==> config.mk <==
export PLATFORM = asap7
export DESIGN_NAME = hub75_scan_driver
export DESIGN_NICKNAME = d
export VERILOG_FILES = /design/src/rtl/hub75_pkg.sv /design/src/rtl/hub75_oe_timer.sv /design/src/rtl/hub75_scan_driver.sv
export SDC_FILE = /design/constraint.sdc
export NUM_CORES = 1
export LEC_CHECK = 0
export BUFFER_PORTS_ARGS = -buffer_cell BUFx2_ASAP7_75t_R
export CORE_MARGIN = 1.5
export CORE_UTILIZATION = 50
export CORNER = BC
export CTS_CLUSTER_DIAMETER = 50
export DETAILED_ROUTE_END_ITERATION = 6
export HOLD_SLACK_MARGIN = 5.0
export PLACE_DENSITY_LB_ADDON = 0.12
export SYNTH_ARGS = -nofsm -noshare
export SYNTH_HDL_FRONTEND = slang
export SYNTH_SLANG_ARGS = --single-unit
==> constraint.sdc <==
# times in ps, capacitances in fF
create_clock -name clk -period 220 [get_ports clk]
set_clock_uncertainty 5 [all_clocks]
set_input_delay 22 -clock clk [delete_from_list [all_inputs] [get_ports clk]]
set_output_delay 22 -clock clk [all_outputs]
set_load 2 [all_outputs]
==> src/rtl/hub75_pkg.sv <==
// hub75_pkg: shared geometry, FSM states and pixel bit-plane helper for the HUB75 scan driver
package hub75_pkg;
    localparam int COLS      = 64;
    localparam int ROWS      = 32;
    localparam int SCAN_ROWS = ROWS / 2;
    localparam int COL_W     = $clog2(COLS);
    localparam int ROW_W     = $clog2(SCAN_ROWS);
    // Bit position of plane 0 (the lowest of the 4 MSBs) inside {R,G,B}
    localparam int R_LSB = 20;
    localparam int G_LSB = 12;
    localparam int B_LSB = 4;

    typedef enum logic [2:0] {
        S_FETCH_T,
        S_FETCH_B,
        S_DATA,
        S_CLK,
        S_BLANK,
        S_LATCH,
        S_DISPLAY
    } state_e;

    // msn = {R[7:4], G[7:4], B[7:4]}; returns {r, g, b} for bit-plane p
    function automatic logic [2:0] plane_bits(input logic [11:0] msn, input logic [1:0] p);
        logic [3:0] r, g, b;
        {r, g, b} = msn;
        return {r[p], g[p], b[p]};
    endfunction
endpackage

==> src/rtl/hub75_oe_timer.sv <==
// hub75_oe_timer: loadable down-counter timing the lit period of one bit-plane
// Ports: clk, rst (async active-low); load_i starts a window of BASE_OE<<plane_i
// cycles; done_o is high in the last cycle of that window.
module hub75_oe_timer #(
    parameter int BASE_OE = 32
) (
    input  logic       clk,
    input  logic       rst,
    input  logic       load_i,
    input  logic [1:0] plane_i,
    output logic       done_o
);
    localparam int W = $clog2(BASE_OE * 8 + 1);

    logic [W-1:0] cnt_q, cnt_d;

    always_comb cnt_d = load_i ? W'(BASE_OE) << plane_i : (cnt_q != '0 ? cnt_q - W'(1) : cnt_q);

    always_ff @(posedge clk or negedge rst)
        if (!rst) cnt_q <= '0;
        else      cnt_q <= cnt_d;

    assign done_o = cnt_q == W'(1);
endmodule

==> src/rtl/hub75_scan_driver.sv <==
// hub75_scan_driver: 64x32 HUB75 panel driver, 1/16 scan, 4-plane binary-coded modulation
// Ports: clk, rst (async active-low); pixel_addr/pixel_data request the {row,col}
// pixel and take back 24-bit RGB; panel_r1..b2 colour pins, row_sel A-D,
// panel_clk shift clock, panel_lat latch, panel_oe_n enable, frame_start pulse.
module hub75_scan_driver
    import hub75_pkg::*;
#(
    parameter int BASE_OE = 32
) (
    input  logic        clk,
    input  logic        rst,
    output logic [11:0] pixel_addr,
    input  logic [23:0] pixel_data,
    output logic        panel_r1,
    output logic        panel_g1,
    output logic        panel_b1,
    output logic        panel_r2,
    output logic        panel_g2,
    output logic        panel_b2,
    output logic [3:0]  row_sel,
    output logic        panel_clk,
    output logic        panel_lat,
    output logic        panel_oe_n,
    output logic        frame_start
);
    state_e           state_q, state_d;
    logic [ROW_W-1:0] row_q, row_d, row_sel_q, row_sel_d;
    logic [COL_W-1:0] col_q, col_d;
    logic [1:0]       plane_q, plane_d;
    logic [2:0]       up_q, up_d, rgb1_q, rgb1_d, rgb2_q, rgb2_d;
    logic [11:0]      addr_q, addr_d;
    logic             pclk_q, pclk_d, lat_q, lat_d, oe_n_q, oe_n_d, fs_q, fs_d;
    logic             oe_done;
    logic [11:0]      msn;
    logic             unused_lsbs;

    assign msn         = {pixel_data[R_LSB+:4], pixel_data[G_LSB+:4], pixel_data[B_LSB+:4]};
    assign unused_lsbs = ^{pixel_data[19:16], pixel_data[11:8], pixel_data[3:0]};

    hub75_oe_timer #(.BASE_OE(BASE_OE)) u_oe_timer (
        .clk    (clk),
        .rst    (rst),
        .load_i (state_q == S_LATCH),
        .plane_i(plane_q),
        .done_o (oe_done)
    );

    always_comb begin
        state_d = state_q;
        row_d   = row_q;
        col_d   = col_q;
        plane_d = plane_q;
        up_d    = up_q;
        rgb1_d  = rgb1_q;
        rgb2_d  = rgb2_q;
        case (state_q)
            S_FETCH_T: state_d = S_FETCH_B;
            S_FETCH_B: begin
                up_d    = plane_bits(msn, plane_q);
                state_d = S_DATA;
            end
            S_DATA: begin
                rgb1_d  = up_q;
                rgb2_d  = plane_bits(msn, plane_q);
                state_d = S_CLK;
            end
            S_CLK: begin
                col_d   = col_q == COL_W'(COLS - 1) ? '0 : col_q + COL_W'(1);
                state_d = col_q == COL_W'(COLS - 1) ? S_BLANK : S_FETCH_T;
            end
            S_BLANK:   state_d = S_LATCH;
            S_LATCH:   state_d = S_DISPLAY;
            S_DISPLAY: if (oe_done) begin
                plane_d = plane_q + 2'd1;
                row_d   = plane_q == 2'd3 ? row_q + ROW_W'(1) : row_q;
                state_d = S_FETCH_T;
            end
            default:   state_d = S_FETCH_T;
        endcase
        // Pin registers are loaded from the state being entered, so each pin is valid
        // during its own state; the lower-half row is row+16 formed in 5 bits.
        addr_d    = state_d == S_FETCH_T ? {1'b0, {1'b0, row_d}, col_d} :
                    state_d == S_FETCH_B ? {1'b0, {1'b0, row_q} + 5'(SCAN_ROWS), col_q} : addr_q;
        lat_d     = state_d == S_LATCH;
        oe_n_d    = state_d != S_DISPLAY;
        row_sel_d = state_d == S_LATCH ? row_q : row_sel_q;
        fs_d      = state_d == S_LATCH && row_q == '0 && plane_q == 2'd0;
        // Colour changes on entry to S_CLK, so the shift clock rises one cycle later
        // with a full cycle of setup and stays stable for three cycles of hold.
        pclk_d    = state_q == S_CLK;
    end

    always_ff @(posedge clk or negedge rst)
        if (!rst) begin
            state_q   <= S_FETCH_T;
            row_q     <= '0;
            col_q     <= '0;
            plane_q   <= '0;
            up_q      <= '0;
            rgb1_q    <= '0;
            rgb2_q    <= '0;
            addr_q    <= '0;
            row_sel_q <= '0;
            pclk_q    <= 1'b0;
            lat_q     <= 1'b0;
            oe_n_q    <= 1'b1;
            fs_q      <= 1'b0;
        end else begin
            state_q   <= state_d;
            row_q     <= row_d;
            col_q     <= col_d;
            plane_q   <= plane_d;
            up_q      <= up_d;
            rgb1_q    <= rgb1_d;
            rgb2_q    <= rgb2_d;
            addr_q    <= addr_d;
            row_sel_q <= row_sel_d;
            pclk_q    <= pclk_d;
            lat_q     <= lat_d;
            oe_n_q    <= oe_n_d;
            fs_q      <= fs_d;
        end

    assign pixel_addr                     = addr_q;
    assign {panel_r1, panel_g1, panel_b1} = rgb1_q;
    assign {panel_r2, panel_g2, panel_b2} = rgb2_q;
    assign row_sel                        = row_sel_q;
    assign panel_clk                      = pclk_q;
    assign panel_lat                      = lat_q;
    assign panel_oe_n                     = oe_n_q;
    assign frame_start                    = fs_q;
endmodule
==> flow_metrics.tcl, run 1 <==
set metrics [dict create \
    status "completed" \
    nets 391 \
    routed_via_density 5.95 \
    drt-total-wl_um 651 \
    insertedDiodeCount 0 \
    max_slew.worst_pin.slew_ps 92.7 \
    p_leak_nw 25.8 \
    start_util_pct 52.4 \
    dp.cells 414 \
    ioPinCount 52 \
    powerDensity_nw_per_um2 9310 \
    max-cap-violations 0 \
    setup_ws_ps 6.50 \
    grt_setup_unrepaired "false" \
    maxSlewViolCount 0 \
    critPathLaunchType "register" \
    worstSkewPairLatency_ps 42 \
    clkTransAtPathRegs_ps 34 \
    multi_input_area_sq_um 15.3 \
    die_w_um 11.7 \
    cts_sinks 52 \
    worstPathRequired_ps 244 \
    cts-buffers-inserted 5 \
    die_y_um 11.7 \
    place_area_sq_um 45.5 \
    netlist_instances 256 \
    drc_errors 0 \
    critPathKind "reg -> reg" \
    ys_ff_latch 52 \
    fin_hold_ws_ps 9.93 \
    stdcell_count 428 \
    avgRoutedWirePerCell_um 1.52 \
    fillerInstances 414 \
    hp-class "in -> reg" \
    drt_iter0_markers 58 \
    fin_area_sq_um 46.8 \
    clockBufferDepth 2 \
    relSlewSlack_pct 71.0 \
    synthesis.area_sq_um 38.1 \
    firstDrtPassIters 3 \
    arrival_ps 238 \
    fin_crit_sh_pct 97.0 \
    rows 31 \
    place_congestion 0.520 \
    rrSetupSlack_ps 6 \
    portBuffers 38 \
    cts-root-buf "BUFx2" \
    area_growth_pct 22.8 \
    grt_pass1_wl_um 1090 \
    cts_tree "built" \
    rr_worst_depth 5 \
    dpl.hpwl_um 485 \
    vias 2547 \
    pre_cts_ws_ps -1.82 \
    gr-total-overflow 0 \
    ys_seq_area_share_pct 51.7 \
    seq_area_sq_um 19.7 \
    syn_avg_cell_area_sq_um 0.149 \
    setup-tns-final_ps 0 \
    finalHoldViolations 0 \
    critPathMaxFanout 11 \
    dieArea_sq_um 138 \
    min_period_ps 214 \
    total_power_mw 0.435 \
    drive_gt1_share_pct 35.8 \
    fmaxAchievable_mhz 4680 \
    htree_levels 2 \
    grt_max_degree 29 \
    critPathCaptureType "register" \
    yosys_warnings 1 \
    setup_violations 0 \
    hold_depth 5 \
    grt_pass1_vias 2452 \
    vdd_drop_max_mv 3.11 \
    ant_nets 0 \
    synth.distinct_cells 31 \
    final_util_pct 64.3 \
    grt_usage_pct 6.04 \
    core_area_sq_um 72.8 \
]
==> worst paths after layout <==
check / from / to
setup / recovery: col_q[0] / pixel_addr[6]
hold reg to reg: pixel_addr[9] / pixel_addr[9]
min in group asynchronous: rst / panel_oe_n
max in group asynchronous: rst / plane_q[1]
hold / removal: pixel_data[12] / up_q[1]
setup reg to reg: col_q[0] / pixel_addr[6]
==> cell type report <==
type / instances / area share [%]
Inverter: 40 / 3.77
Clock buffer: 7 / 1.31
Multi-Input combinational cell: 149 / 32.8
Tie cell: 53 / 4.95
Sequential cell: 52 / 42.1
Tap cell: 62 / 3.86
Timing Repair Buffer: 64 / 11.0
Clock inverter: 1 / 0.187
==> registers in the layout (all words and copies together), names as in the netlist <==
signal / cells
panel_clk: 1
rgb2_q: 3
plane_q: 2
rgb1_q: 3
row_sel: 4
u_oe_timer.cnt_q: 9
up_q: 3
panel_lat: 1
frame_start: 1
row_q: 4
state_q: 3
col_q: 6
pixel_addr: 11
panel_oe_n: 1
==> critical path, stage by stage, from the launching register on <==
cell and delay, ps:
DFFASRHQNx1 55, OR3x1 23, OR4x1 34, OR4x2 39, NAND2x2 22, OA21x2 21
==> power by group <==
| part | internal [mW] | total (mW) | leakage (nW) | switching, mW |
|---|---|---|---|---|
| clock | 0.0606 | 0.173 | 0.478 | 0.113 |
| sequential | 0.224 | 0.226 | 5.57 | 0.00161 |
| combinational | 0.0125 | 0.0362 | 19.8 | 0.0236 |
==> cells in the final DEF (no fill, tap or decap) <==
cell / n
DFFASRHQNx1: 52
TIEHIx1: 52
BUFx2: 49
INVx1: 39
OA21x2: 22
AO21x1: 22
BUFx3: 18
NAND2x1: 15
AND3x1: 13
NOR2x1: 11
OAI21x1: 9
OR3x1: 7
AND2x2: 7
OA211x2: 6
XOR2x2: 6
OR2x2: 5
OR4x1: 4
XNOR2x2: 4
OR5x1: 3
AND4x1: 3
AO21x2: 3
BUFx6f: 3
AOI21x1: 2
INVx2: 1
AND4x2: 1
AND5x2: 1
OR4x2: 1
OAI22x1: 1
NAND3x1: 1
AO221x2: 1
NAND2x2: 1
TIELOx1: 1
INVx4: 1
BUFx8: 1
==> synth_stat cells, drive strengths merged <==
| library cell | count | share of area (%) |
|---|---|---|
| OAI22 | 1 | 0.38 |
| XNOR2 | 4 | 1.7 |
| OR3 | 7 | 1.6 |
| OA211 | 6 | 1.8 |
| AO21 | 25 | 5.9 |
| NOR2 | 11 | 2.5 |
| OR2 | 5 | 1.1 |
| TIELO | 1 | 0.11 |
| AND2 | 7 | 1.6 |
| AND3 | 13 | 3.0 |
| DFFASRHQN | 52 | 52 |
| OR5 | 3 | 0.92 |
| NAND3 | 1 | 0.42 |
| AO221 | 1 | 0.42 |
| TIEHI | 1 | 0.11 |
| XOR2 | 6 | 2.5 |
| OA21 | 22 | 5.9 |
| OR4 | 5 | 1.4 |
| AND4 | 4 | 1.1 |
| INV | 40 | 4.6 |
| AOI21 | 2 | 0.61 |
| AND5 | 1 | 0.77 |
| NAND2 | 16 | 3.7 |
| OAI21 | 9 | 2.8 |
| BUF | 13 | 3.3 |
==> cell families (layout without fill, tap and decap cells) <==
logic type                count (synthesis)  count (layout)  synth area share [%]
AOI/OAI and AO/OA                        66              66                  17.8
DFF                                      52              52                  51.7
xor gates and xnor gates                 10              10                  4.21
buffers and inverters                    53             112                  7.92
other                                     2              53                 0.230
and+or+nand+nor                          73              73                  18.1
==> repair_timing <==
item | CTS | global route
gates resized for setup | 1 | 2
endpoints found under the setup margin | 10 | 7
cloned | 0 | 0
hold endpoints to repair | 29 | 0
setup buffers | 0 | 1
hold buffers | 5 | 0
==> metal layers <==
layer	wire, um	track usage [%]
M3	315	11.8
M2	252	13.5
M5	40	2.53
M6	0	0
M4	42	1.64
M7	0	0
Power figures use the tool's default switching activity.
==> run 2, diff against run 1 <==
--- a/config.mk
+++ b/config.mk
@@ -12,7 +12,7 @@
 export CTS_CLUSTER_DIAMETER = 50
 export DETAILED_ROUTE_END_ITERATION = 6
 export HOLD_SLACK_MARGIN = 5.0
-export PLACE_DENSITY_LB_ADDON = 0.12
+export PLACE_DENSITY = 0.78
 export SYNTH_ARGS = -nofsm -noshare
 export SYNTH_HDL_FRONTEND = slang
 export SYNTH_SLANG_ARGS = --single-unit
==> flow_metrics.tcl, run 2 (same netlist as run 1, synthesis figures left out) <==
set metrics [dict create \
    fin_area_sq_um 46.9 \
    cts-root-buf "BUFx2" \
    dieArea_sq_um 138 \
    critPathKind "reg -> reg" \
    drt-total-wl_um 672 \
    drt_iter0_markers 44 \
    drive_gt1_share_pct 36.1 \
    die_w_um 11.7 \
    hold_depth 5 \
    grt_pass1_wl_um 1090 \
    insertedDiodeCount 0 \
    drc_errors 0 \
    place_area_sq_um 45.4 \
    min_period_ps 215 \
    crit_path_max_incr_delay_ps 53 \
    grt_pass1_vias 2506 \
    max_slew.worst_pin.slew_ps 103 \
    grt_usage_pct 6.02 \
    vias 2621 \
    cts_sinks 52 \
    wl_m2_um 244 \
    place_congestion 0.542 \
    cts-buffers-inserted 5 \
    maxSlewViolCount 0 \
    max-cap-violations 0 \
    worstPathRequired_ps 246 \
    clockBufferDepth 2 \
    rrSetupSlack_ps 5 \
    rows 31 \
    core_area_sq_um 72.8 \
    setup_violations 0 \
    rr_worst_depth 6 \
    p_leak_nw 26.1 \
    grt_setup_unrepaired "false" \
    relSlewSlack_pct 67.7 \
    arrival_ps 241 \
    htree_levels 2 \
    start_util_pct 52.4 \
    status "completed" \
    grt_max_degree 32 \
    fmaxAchievable_mhz 4650 \
    critPathLaunchType "register" \
    wl_m4_um 52 \
    powerDensity_nw_per_um2 9360 \
    slowest_stage "DFFASRHQNx1" \
    cp_cell_sequence "BUFx3, NAND2x1, OR5x1, OR4x1, XOR2x2, OA21x2" \
    die_y_um 11.7 \
    gr-total-overflow 0 \
    nets 394 \
    critPathCaptureType "register" \
    layout_common_cells "DFFASRHQNx1 (52), TIEHIx1 (52), BUFx2 (48)" \
    timing.rr.end "pixel_addr[8]" \
    avgRoutedWirePerCell_um 1.56 \
    clkTransAtPathRegs_ps 34 \
    cp-endpoint "pixel_addr[8]" \
    worstSkewPairLatency_ps 42 \
    vdd_drop_max_mv 2.66 \
    portBuffers 38 \
    fin_crit_sh_pct 97.8 \
    m3WireLength_um 342 \
    largest_reg_flops 11 \
    dpl.hpwl_um 499 \
    path_buf_inv 1 \
    setup-tns-final_ps 0 \
    cp_top_family "simple AND/OR/NAND/NOR gates" \
    critPathMaxFanout 7 \
    worstSetupPathDepth 6 \
    cts_tree "built" \
    rr_startpoint "u_oe_timer.cnt_q[6]" \
    hp-class "in -> reg" \
    ioPinCount 52 \
    area_growth_pct 23.2 \
    routed_via_density 6.10 \
    cp-startpoint "u_oe_timer.cnt_q[6]" \
    ant_nets 0 \
    firstDrtPassIters 3 \
    finalHoldViolations 0 \
]
[run 2: repair_timing]
| action | in CTS | in global routing |
|---|---|---|
| hold buffers | 5 | 0 |
| endpoints found under the setup margin | 4 | 9 |
| setup buffers | 0 | 5 |
| gates resized for setup | 1 | 1 |
| endpoints found under the hold margin | 31 | 0 |
[run 2: power by group]
group / internal [mW] / switching, mW / total [mW] / leakage, nW
clock network: 0.0654 / 0.112 / 0.177 / 0.511
registers: 0.224 / 0.00158 / 0.226 / 5.57
logic: 0.0125 / 0.0236 / 0.0362 / 20.0
total: 0.302 / 0.137 / 0.439 / 26.1
[run 2: area by class of cell]
class | instances | area [sq um]
fillers | 388 | 25.8
flip-flops and latches | 52 | 19.7
well taps | 62 | 1.81
clock inverters | 1 | 0.0875
clock buffers | 6 | 0.598
tie cells | 53 | 2.32
multi-input cells | 149 | 15.3
inverters | 40 | 1.76
repair buffers | 67 | 5.32
[run 2: worst min-delay path by stage]
stage / from / end / slack [ps]
2_1_floorplan: rst / panel_oe_n / -9
3_3_place_gp: rst / pixel_addr[0] / 39
3_5_place_dp: rst / pixel_addr[2] / 40
4_1_cts: pixel_data[4] / up_q[0] / 10
5_1_grt: pixel_data[4] / up_q[0] / 10
6_report: pixel_data[4] / rgb2_q[0] / 11
[run 2: tightest hold or removal path, cell delays in order]
cell,delay [ps]
BUFx2,11
OAI21x1,7
AO21x1,14
NOR2x1,7
AO21x1,12
[run 2: per-stage QoR]
step                power [mW]  instances  hold slack, ps  util (%)  setup WS [ps]
finish                   0.439        430            10.5      64.5           4.75
floorplan                0.251        307           -8.79         -           8.49
global placement         0.267        413            39.0      62.4           7.63
detailed placement       0.267        413            39.6      62.4           4.67
global route             0.453        430            9.84      64.5           1.10
CTS                      0.442        425            9.55      63.9           3.30
[run 2: per-layer routing]
layer | vias to the layer above | global-route usage (%) | share of wire, %
M7 | - | 0 | 0
M6 | 0 | 0 | 0
M5 | 0 | 2.23 | 4.9
M4 | 31 | 1.72 | 7.7
M3 | 132 | 12.6 | 51
M2 | 1450 | 12.7 | 36
M1 | 1008 | - | -
